File: src/rtl/mac_drv_pkg.sv
// Shared types and widths for the MAC tile stream driver.
package mac_drv_pkg;

    localparam int OP_W  = 8;
    localparam int ACC_W = 16;
    localparam int CNT_W = 8;

    typedef enum logic [2:0] {
        IDLE    = 3'd0,
        CLEAR   = 3'd1,
        FEED    = 3'd2,
        WAIT    = 3'd3,
        CAPTURE = 3'd4,
        RESULT  = 3'd5
    } state_e;

    typedef struct packed {
        logic [OP_W-1:0] a;
        logic [OP_W-1:0] b;
        logic            last;
    } fifo_entry_t;

    // Product truncated to the accumulator width, matching the tile's wrap.
    function automatic logic [ACC_W-1:0] mac_product(input logic [OP_W-1:0] a,
                                                     input logic [OP_W-1:0] b);
        return ACC_W'(a) * ACC_W'(b);
    endfunction

    function automatic logic [CNT_W-1:0] sat_inc(input logic [CNT_W-1:0] c);
        return (c == '1) ? c : c + CNT_W'(1);
    endfunction

endpackage

File: src/rtl/mac_drv_fifo.sv
// Synchronous FIFO with first-word fall-through read and a registered full flag.
module mac_drv_fifo #(
    parameter int  DEPTH   = 4,
    parameter type entry_t = mac_drv_pkg::fifo_entry_t
) (
    input  logic   clk,
    input  logic   rst_n,
    input  logic   push,
    input  entry_t din,
    input  logic   pop,
    output entry_t dout,
    output logic   full,
    output logic   empty
);

    localparam int            AW       = $clog2(DEPTH);
    localparam logic [AW:0]   FULL_CNT = (AW + 1)'(DEPTH);
    localparam logic [AW:0]   CNT_ONE  = (AW + 1)'(1);
    localparam logic [AW-1:0] PTR_ONE  = AW'(1);

    entry_t        mem [DEPTH];
    logic [AW-1:0] wr_ptr, rd_ptr;
    logic [AW:0]   cnt, cnt_nxt;
    logic          do_push, do_pop;

    assign do_push = push && !full;
    assign do_pop  = pop && !empty;
    assign empty   = (cnt == '0);
    assign dout    = mem[rd_ptr];

    always_comb begin
        cnt_nxt = cnt;
        if (do_push && !do_pop)
            cnt_nxt = cnt + CNT_ONE;
        else if (!do_push && do_pop)
            cnt_nxt = cnt - CNT_ONE;
    end

    always_ff @(posedge clk) begin
        if (do_push)
            mem[wr_ptr] <= din;
    end

    // full resets high so the upstream sees "not ready" while in reset;
    // it is looked ahead from cnt_nxt so a pop never frees a slot same-cycle.
    always_ff @(posedge clk or negedge rst_n) begin
        if (!rst_n) begin
            wr_ptr <= '0;
            rd_ptr <= '0;
            cnt    <= '0;
            full   <= 1'b1;
        end else begin
            if (do_push)
                wr_ptr <= wr_ptr + PTR_ONE;
            if (do_pop)
                rd_ptr <= rd_ptr + PTR_ONE;
            cnt  <= cnt_nxt;
            full <= (cnt_nxt == FULL_CNT);
        end
    end

endmodule

File: src/rtl/mac_stream_driver.sv
// Streams operand bursts into the 8x8 MAC tile and returns each dot product.
// Define MAC_DRV_SHADOW_CHECK_EN to add a shadow accumulator that flags tile mismatches on err.
module mac_stream_driver
    import mac_drv_pkg::*;
#(
    parameter int LAT   = 1,
    parameter int DEPTH = 4
) (
    input  logic             clk,
    input  logic             rst_n,
    input  logic             s_valid,
    output logic             s_ready,
    input  logic [OP_W-1:0]  s_a,
    input  logic [OP_W-1:0]  s_b,
    input  logic             s_last,
    output logic             m_valid,
    input  logic             m_ready,
    output logic [ACC_W-1:0] m_acc,
    output logic [CNT_W-1:0] m_count,
    output logic [OP_W-1:0]  mac_a,
    output logic [OP_W-1:0]  mac_b,
    output logic             mac_ena,
    output logic             mac_rst_n,
    input  logic [OP_W-1:0]  mac_acc_lo,
    input  logic [OP_W-1:0]  mac_acc_hi,
    output logic             busy,
    output logic             err
);

    localparam logic [2:0] WAIT_INIT = 3'(LAT - 1);

    state_e          state, state_nxt;
    fifo_entry_t     push_entry, head;
    logic            fifo_full, fifo_empty;
    logic            pop, clr_acc;
    logic [2:0]      wait_cnt;
    logic [OP_W-1:0] a_hold, b_hold;

    assign push_entry = '{a: s_a, b: s_b, last: s_last};
    assign s_ready    = !fifo_full;

    mac_drv_fifo #(
        .DEPTH   (DEPTH),
        .entry_t (fifo_entry_t)
    ) u_fifo (
        .clk   (clk),
        .rst_n (rst_n),
        .push  (s_valid),
        .din   (push_entry),
        .pop   (pop),
        .dout  (head),
        .full  (fifo_full),
        .empty (fifo_empty)
    );

    always_ff @(posedge clk or negedge rst_n) begin
        if (!rst_n)
            state <= IDLE;
        else
            state <= state_nxt;
    end

    always_comb begin
        state_nxt = state;
        case (state)
            IDLE:    if (!fifo_empty) state_nxt = CLEAR;
            CLEAR:   state_nxt = FEED;
            FEED:    if (!fifo_empty && head.last) state_nxt = WAIT;
            WAIT:    if (wait_cnt == 3'd0) state_nxt = CAPTURE;
            CAPTURE: state_nxt = RESULT;
            RESULT:  if (m_ready) state_nxt = fifo_empty ? IDLE : CLEAR;
            default: state_nxt = IDLE;
        endcase
    end

    always_comb begin
        pop     = 1'b0;
        clr_acc = 1'b0;
        m_valid = 1'b0;
        case (state)
            CLEAR:   clr_acc = 1'b1;
            FEED:    pop     = !fifo_empty;
            RESULT:  m_valid = 1'b1;
            default: ;
        endcase
    end

    assign busy = (state != IDLE);

    // The pop cycle itself is the accumulate cycle; operands fall through from the FIFO head.
    assign mac_ena = pop;
    assign mac_a   = pop ? head.a : a_hold;
    assign mac_b   = pop ? head.b : b_hold;

    // Looked ahead from state_nxt so the clear lines up exactly with the CLEAR cycle.
    always_ff @(posedge clk or negedge rst_n) begin
        if (!rst_n)
            mac_rst_n <= 1'b0;
        else
            mac_rst_n <= (state_nxt != CLEAR);
    end

    always_ff @(posedge clk or negedge rst_n) begin
        if (!rst_n) begin
            a_hold <= '0;
            b_hold <= '0;
        end else if (pop) begin
            a_hold <= head.a;
            b_hold <= head.b;
        end
    end

    always_ff @(posedge clk or negedge rst_n) begin
        if (!rst_n)
            m_count <= '0;
        else if (clr_acc)
            m_count <= '0;
        else if (pop)
            m_count <= sat_inc(m_count);
    end

    always_ff @(posedge clk or negedge rst_n) begin
        if (!rst_n)
            wait_cnt <= '0;
        else if (pop && head.last)
            wait_cnt <= WAIT_INIT;
        else if (state == WAIT && wait_cnt != 3'd0)
            wait_cnt <= wait_cnt - 3'd1;
    end

    always_ff @(posedge clk or negedge rst_n) begin
        if (!rst_n)
            m_acc <= '0;
        else if (state == CAPTURE)
            m_acc <= {mac_acc_hi, mac_acc_lo};
    end

`ifdef MAC_DRV_SHADOW_CHECK_EN
    logic [ACC_W-1:0] shadow;
    logic             err_q;

    always_ff @(posedge clk or negedge rst_n) begin
        if (!rst_n) begin
            shadow <= '0;
            err_q  <= 1'b0;
        end else begin
            if (clr_acc)
                shadow <= '0;
            else if (pop)
                shadow <= shadow + mac_product(head.a, head.b);
            if (state == CAPTURE && shadow != {mac_acc_hi, mac_acc_lo})
                err_q <= 1'b1;
        end
    end

    assign err = err_q;
`else
    assign err = 1'b0;
`endif

endmodule

File: config.mk
export PLATFORM = asap7
export DESIGN_NAME = mac_stream_driver
export DESIGN_NICKNAME = d
export VERILOG_FILES = /design/src/rtl/mac_drv_pkg.sv /design/src/rtl/mac_drv_fifo.sv /design/src/rtl/mac_stream_driver.sv
export SDC_FILE = /design/constraint.sdc
export NUM_CORES = 1
export LEC_CHECK = 0
export BUFFER_PORTS_ARGS = -buffer_cell BUFx2_ASAP7_75t_R
export CELL_PAD_IN_SITES_DETAIL_PLACEMENT = 2
export CELL_PAD_IN_SITES_GLOBAL_PLACEMENT = 2
export CORE_MARGIN = 1
export CORE_UTILIZATION = 25
export CORNER = TC
export DETAILED_ROUTE_END_ITERATION = 6
export PLACE_DENSITY = 0.62
export SLEW_MARGIN = 15
export SYNTH_ARGS = -nofsm -noshare
export SYNTH_HDL_FRONTEND = slang
export SYNTH_HIERARCHICAL = 1
export SYNTH_MINIMUM_KEEP_SIZE = 0
export SYNTH_SLANG_ARGS = --single-unit
File: constraint.sdc
# times in ps, capacitances in fF
create_clock -name clk -period 620 [get_ports clk]
set_input_delay 31 -clock clk [delete_from_list [all_inputs] [get_ports clk]]
set_output_delay 31 -clock clk [all_outputs]
set_load 2 [all_outputs]
==> qor.txt, run 1 <==
Status -> completed
XOR/XNOR share of the synthesized area -> 0.939%
Post-synthesis adder-cell area fraction -> 0%
Worst skew pair latency -> 83 ps
Mapped cell area -> 85.4 um2
Sequential element share of the synthesized area -> 47.6%
Clock Root Buffer -> BUFx4
N_diodes -> 0
Mean Syn Cell Area -> 0.137 um2
Port buffer count -> 81
Post-CTS Setup Inserts -> 0
Cells after synthesis -> 623
Maximum clock frequency -> 2170 MHz
First-pass GRT wire length -> 3040 um
Final setup vio count -> 0
Sequential cell area -> 40.7 um2
Largest family of logic cells by synthesized area -> compound AO/OA/AOI/OAI gates
Min-Delay Path Class -> input port to asynchronous set/reset pin
Slew HR -> 32.2%
Synth area leader -> DFFASRHQNx1
Layout Nets -> 865
CTS Buffer Depth -> 2
H-tree level count -> 4
Leakage -> 77.2 nW
Tmin final -> 462 ps
I/O pins -> 83
DRT antenna net count -> 0
Crit path DAT -> 431 ps
Worst-path clk slew -> 14 ps
Setup CP Type -> flip-flop to output port
Pre-antenna DRT Iters -> 4
Synth Register Bits -> 123
Fraction of layout cells with a size suffix above 1 -> 37.6%
Die width -> 20.5 um
Drt wl/cell -> 1.94 um
Initial Utilization -> 25.3%
CP Data Required Time -> 589 ps
Post-Route WL -> 1900 um
Fraction of registers with async set/reset -> 44.7%
Worst-margin pin slew -> 217 ps
CP endpoint kind -> output port
Share of the synthesized area in the top cell type -> 24.4%
Switching portion of total power -> 35.1%
Commonest cells in the netlist -> 103 x NOR2x1, 77 x AO21x1, 74 x INVx1
CP max FO -> 28
Max Clock Skew -> 4.87 ps
Gr ovfl total -> 0
DR iter-0 viols -> 123
Hpwl dp -> 1220 um
Max-slew violation count -> 0
Count of unique library cells instantiated by Yosys -> 35
Post-CTS sizing -> 0
WHS -> 6.75 ps
Synth-to-layout area growth -> 22.3%
Sink Count -> 123
Setup TNS Final -> 0 ps
Vias in the first global route -> 6,004
GPL Wtd Cong -> 0.522
Most common cell in the synthesized netlist -> NOR2x1
Net switching power -> 0.486 mW
RSZ-0062 raised after global routing -> false
Chip Height -> 20.5 um
P per Cell Area -> 13,300 nW/um2
Worst VDD drop -> 2.69 mV
Final period util -> 74.5%
Most used flip-flop cell after synthesis -> DFFHQNx1
Simple-gate share of the synthesized area -> 19.6%
Post-synthesis compound-gate area fraction -> 21.5%
Core area -> 338 um2
Fill cells -> 1,889
CTS tree -> done
Clock share of power -> 18.1%
Cts bufs inserted -> 17
Worst Setup Start Kind -> flip-flop
Sequential fraction of design power -> 36.5%
Max-cap violations -> 0
Internal Power -> 0.899 mW
Footprint of the multi-input gates -> 36.0 um2
FP Rows -> 68
DRC violations left -> 0
Fin. Hold Viols -> 0
Vias per Instance -> 6.03
Ranking of synthesized cells by area -> DFFASRHQNx1 24%, DFFHQNx1 23%, NOR2x1 11%
Gate power share -> 45.5%
Pin count of the biggest net entering global routing -> 71
CTS hold repair buffers -> 86
Die area -> 420 um2
Yosys warning total -> 33
Total Routing Usage GR -> 5.75%
Via Count -> 5,884
-- per-stage QoR --
step | setup slack (ps) | total power [mW] | std cells | utilization [%] | area, um2
final | 158 | 1.39 | 976 | 30.9 | 104
after global placement | 248 | 1.12 | 859 | 27.6 | 93.2
after detailed placement | 242 | 1.12 | 859 | 27.6 | 93.2
after CTS | 150 | 1.40 | 976 | 30.9 | 104
after global routing | 130 | 1.45 | 976 | 30.9 | 104
after floorplan | 294 | 1.05 | 676 | - | 87.7
-- worst max-delay path, stage by stage (launching register included) --
cell and delay [ps]:
DFFASRHQNx1 87, INVx1 38, OR4x1 79, BUFx3 62, NAND2x1 24, OA21x2 26
BUFx2 22
-- cell type report --
cell class | instances | share of cell area [%]
Tap cell | 136 | 3.80
Multi-Input combinational cell | 377 | 34.4
Clock inverter | 6 | 0.391
Timing Repair Buffer | 176 | 12.4
Inverter | 77 | 3.29
Clock buffer | 25 | 4.42
Tie cell | 56 | 2.34
Sequential cell | 123 | 38.9
-- sequential cells by signal, indices dropped and copies added (netlist names) --
signal,flops
a_hold,8
u_fifo/mem,68
m_count,8
wait_cnt,3
u_fifo/rd_ptr,2
u_fifo/full,1
state,3
u_fifo/cnt,3
mac_rst_n,1
m_acc,16
b_hold,8
u_fifo/wr_ptr,2
-- logic make-up after synthesis --
logic type,count (synthesis)
AND/OR/NAND/NOR,188
flip-flops,123
XOR/XNOR,5
AO/OA/AOI/OAI,184
other,3
buffers and inverters,120
-- power by group through the flow --
stage	logic (mW)	clock network [mW]	registers [mW]
floorplan	0.551	0	0.495
global placement	0.609	0	0.511
detailed placement	0.611	0	0.512
CTS	0.638	0.256	0.506
global route	0.671	0.264	0.514
finish	0.630	0.250	0.505
-- final timing paths --
| kind | startpoint | cells past startpoint | to | slack, ps |
|---|---|---|---|---|
| max reg2reg | state[2]$_DFF_PN0_ | 5 | m_count[5]$_DFFE_PN0P_ | 255 |
| min reg2reg | m_count[4]$_DFFE_PN0P_ | 1 | m_count[4]$_DFFE_PN0P_ | 65 |
| min | rst_n | 4 | m_acc[2]$_DFFE_PN0P_ | 7 |
| max in group asynchronous | rst_n | 4 | u_fifo/rd_ptr[0]$_DFFE_PN0P_ | 553 |
| min in group clk | s_b[7] | 4 | u_fifo/mem[1][8]$_DFFE_PP_ | 8 |
| max | state[2]$_DFF_PN0_ | 6 | mac_a[3] | 158 |
-- layout by cell type (no fill, tap or decap), types with 9 or more instances in the layout --
cell | Yosys | routed
AND3x1 | 15 | 15
AO21x1 | 77 | 77
AO21x2 | 48 | 48
BUFx10 | 0 | 17
BUFx2 | 15 | 169
BUFx3 | 13 | 9
DFFASRHQNx1 | 55 | 55
DFFHQNx1 | 68 | 68
INVx1 | 74 | 75
NAND2x1 | 39 | 39
NOR2x1 | 103 | 103
OA211x2 | 21 | 21
OA21x2 | 23 | 23
OR3x1 | 9 | 9
TIEHIx1 | 2 | 55
-- metal layers --
| metal | GRT usage [%] | up-vias | routed length, um |
|---|---|---|---|
| M7 | 0 | - | 0 |
| M6 | 0 | 0 | 0 |
| M5 | 1.70 | 0 | 50 |
| M4 | 2.02 | 52 | 113 |
| M3 | 11.2 | 168 | 883 |
| M2 | 13.1 | 3280 | 849 |
| M1 | - | 2384 | - |
(Power assumes the default switching activity.)
==> run 2, diff against run 1 <==
--- a/config.mk
+++ b/config.mk
@@ -12,7 +12,7 @@
 export CORE_UTILIZATION = 25
 export CORNER = TC
 export DETAILED_ROUTE_END_ITERATION = 6
-export PLACE_DENSITY = 0.62
+export PLACE_DENSITY = 0.64
 export SLEW_MARGIN = 15
 export SYNTH_ARGS = -nofsm -noshare
 export SYNTH_HDL_FRONTEND = slang
==> constraint.sdc (replaced) <==
# times in ps, capacitances in fF
create_clock -name clk -period 390 [get_ports clk]
set_input_delay 19.5 -clock clk [delete_from_list [all_inputs] [get_ports clk]]
set_output_delay 19.5 -clock clk [all_outputs]
set_load 2 [all_outputs]
==> run 2 against run 1 <==
Effect of this change:
- clock power up 110%
- setup slack got worse by 140 ps
- core utilization is 1.5 points higher
- via count increased by 2.2%
- sequential cell count unchanged
- sequential share of layout area shrank 1.8 points
- sequential power grew 57%
- clock-buffer cell count increased by 4
- global-route usage increased by 0.053 points
- critical endpoint is now mac_a[1]
- largest power group unchanged
- critical path type unchanged
==> qor.txt, run 2 (same netlist as run 1, synthesis figures left out) <==
RSZ-0062 raised after global routing -> false
Max-slew violation count -> 0
Fin. Hold Viols -> 0
Final period util -> 95.7%
Cts bufs inserted -> 17
FP Rows -> 68
Worst skew pair latency -> 83 ps
CTS tree -> done
Slew HR -> 51.5%
Most common cell after layout, fill and taps aside -> BUFx2
Drt wl/cell -> 1.93 um
Biggest regs -> u_fifo/mem: 68 flops, m_acc: 16 flops
Initial Utilization -> 25.3%
Fin cells -> 1,019
Via Count -> 6,015
Port buffer count -> 81
First-pass GRT wire length -> 3060 um
Post-Route WL -> 1960 um
Die width -> 20.5 um
Commonest cells after routing, fill and taps aside -> 202 x BUFx2, 103 x NOR2x1, 77 x AO21x1, 74 x INVx1, 68 x DFFHQNx1
Worst VDD drop -> 4.41 mV
Layout Nets -> 907
DR iter-0 viols -> 146
Worst-margin pin slew -> 155 ps
Status -> completed
Gr ovfl total -> 0
Worst Setup Start Kind -> flip-flop
Max reg flops -> 68
Max Clock Skew -> 5.12 ps
Worst-path clk slew -> 15 ps
N_diodes -> 0
Setup CP Type -> flip-flop to output port
CP cell instances -> AND3x1 -> OR4x1 -> BUFx3 -> NAND2x1 -> OA21x2 -> BUFx2
DRC violations left -> 0
CP Data Required Time -> 371 ps
P per Cell Area -> 21,700 nW/um2
Synth-to-layout area growth -> 28.3%
Crit path DAT -> 354 ps
CP max-delay cell -> DFFASRHQNx1
Max-cap violations -> 0
Clock Root Buffer -> BUFx4
Total Routing Usage GR -> 5.80%
Max stage delay on crit path -> 63 ps
Post-CTS sizing -> 0
Setup TNS Final -> 0 ps
Crit-path leading delay family -> simple AND/OR/NAND/NOR gates
Leakage -> 84.0 nW
CP max FO -> 20
Sink Count -> 123
CP endpoint kind -> output port
Pin count of the biggest net entering global routing -> 71
Final Power -> 2.38 mW
Vias per Instance -> 5.90
Min-Delay Path Class -> input port to flip-flop
Core area -> 338 um2
DRT antenna net count -> 0
WHS -> 3.53 ps
WP buf/inv -> 2
Top reg by flops -> u_fifo/mem
Maximum clock frequency -> 2680 MHz
Post-Place Cells -> 862
CTS Buffer Depth -> 2
H-tree level count -> 4
Die area -> 420 um2
Fraction of layout cells with a size suffix above 1 -> 40.8%
I/O pins -> 83
Tmin final -> 373 ps
Final setup vio count -> 0
Chip Height -> 20.5 um
Pre-antenna DRT Iters -> 3
GPL Wtd Cong -> 0.535
Vias in the first global route -> 5,939
Hpwl dp -> 1250 um
-- run 2: where the power goes --
part	internal, mW	switching, mW
clock network	0.354	0.163
logic	0.561	0.506
registers	0.663	0.128
total	1.58	0.797
-- run 2: per-layer routing --
layer | routed length [um] | vias up | track usage, % | share of wire (%)
M1 | - | 2469 | - | -
M5 | 39 | 0 | 1.43 | 2.0
M3 | 939 | 148 | 11.8 | 48
M6 | 0 | 0 | 0 | 0
M7 | 0 | - | 0 | 0
M4 | 102 | 45 | 1.53 | 5.2
M2 | 881 | 3353 | 13.4 | 45
-- run 2: through the flow --
step / setup WS [ps] / area [um2] / util [%]
floorplan: 63.8 / 87.7 / -
global placement: 81.8 / 93.6 / 27.7
detailed placement: 75.4 / 93.6 / 27.7
CTS: 13.7 / 110 / 32.4
global route: 0.157 / 110 / 32.4
finish: 16.6 / 110 / 32.4
-- run 2: worst register-to-register path: cells and delay by family, from the launching register on --
kind / cells / stage delay, ps
xor gates and xnor gates: 1 / 31
buffers and inverters: 2 / 50
DFF: 1 / 63
and+or+nand+nor: 3 / 125
-- run 2: path summary, 6_finish.rpt --
check                                        start                            to  depth (start not counted)  slack [ps]
setup / recovery           u_fifo/cnt[2]$_DFF_PN0_                      mac_a[1]                          6          17
hold / removal                             m_ready            state[2]$_DFF_PN0_                          5           4
setup reg to reg           u_fifo/cnt[2]$_DFF_PN0_  u_fifo/rd_ptr[1]$_DFFE_PN0P_                          6         101
hold reg to reg             m_count[4]$_DFFE_PN0P_        m_count[4]$_DFFE_PN0P_                          1          66
max in group asynchronous                    rst_n         u_fifo/full$_DFF_PN1_                          5         298
min in group asynchronous                    rst_n        m_count[0]$_DFFE_PN0P_                          5          11
-- run 2: area by class of cell --
type,instances,area [um2]
repair buffers,218,16.3
well taps,136,3.97
tie cells,56,2.45
fillers,1947,228
clock buffers,29,6.55
clock inverters,3,0.248
multi-input cells,377,36.0
inverters,77,3.44
flip-flops and latches,123,40.7
-- run 2: what timing repair did --
item | CTS | global route
setup buffers | 4 | 0
endpoints found under the hold margin | 112 | 1
setup endpoints to repair | 15 | 0
hold buffers | 120 | 1
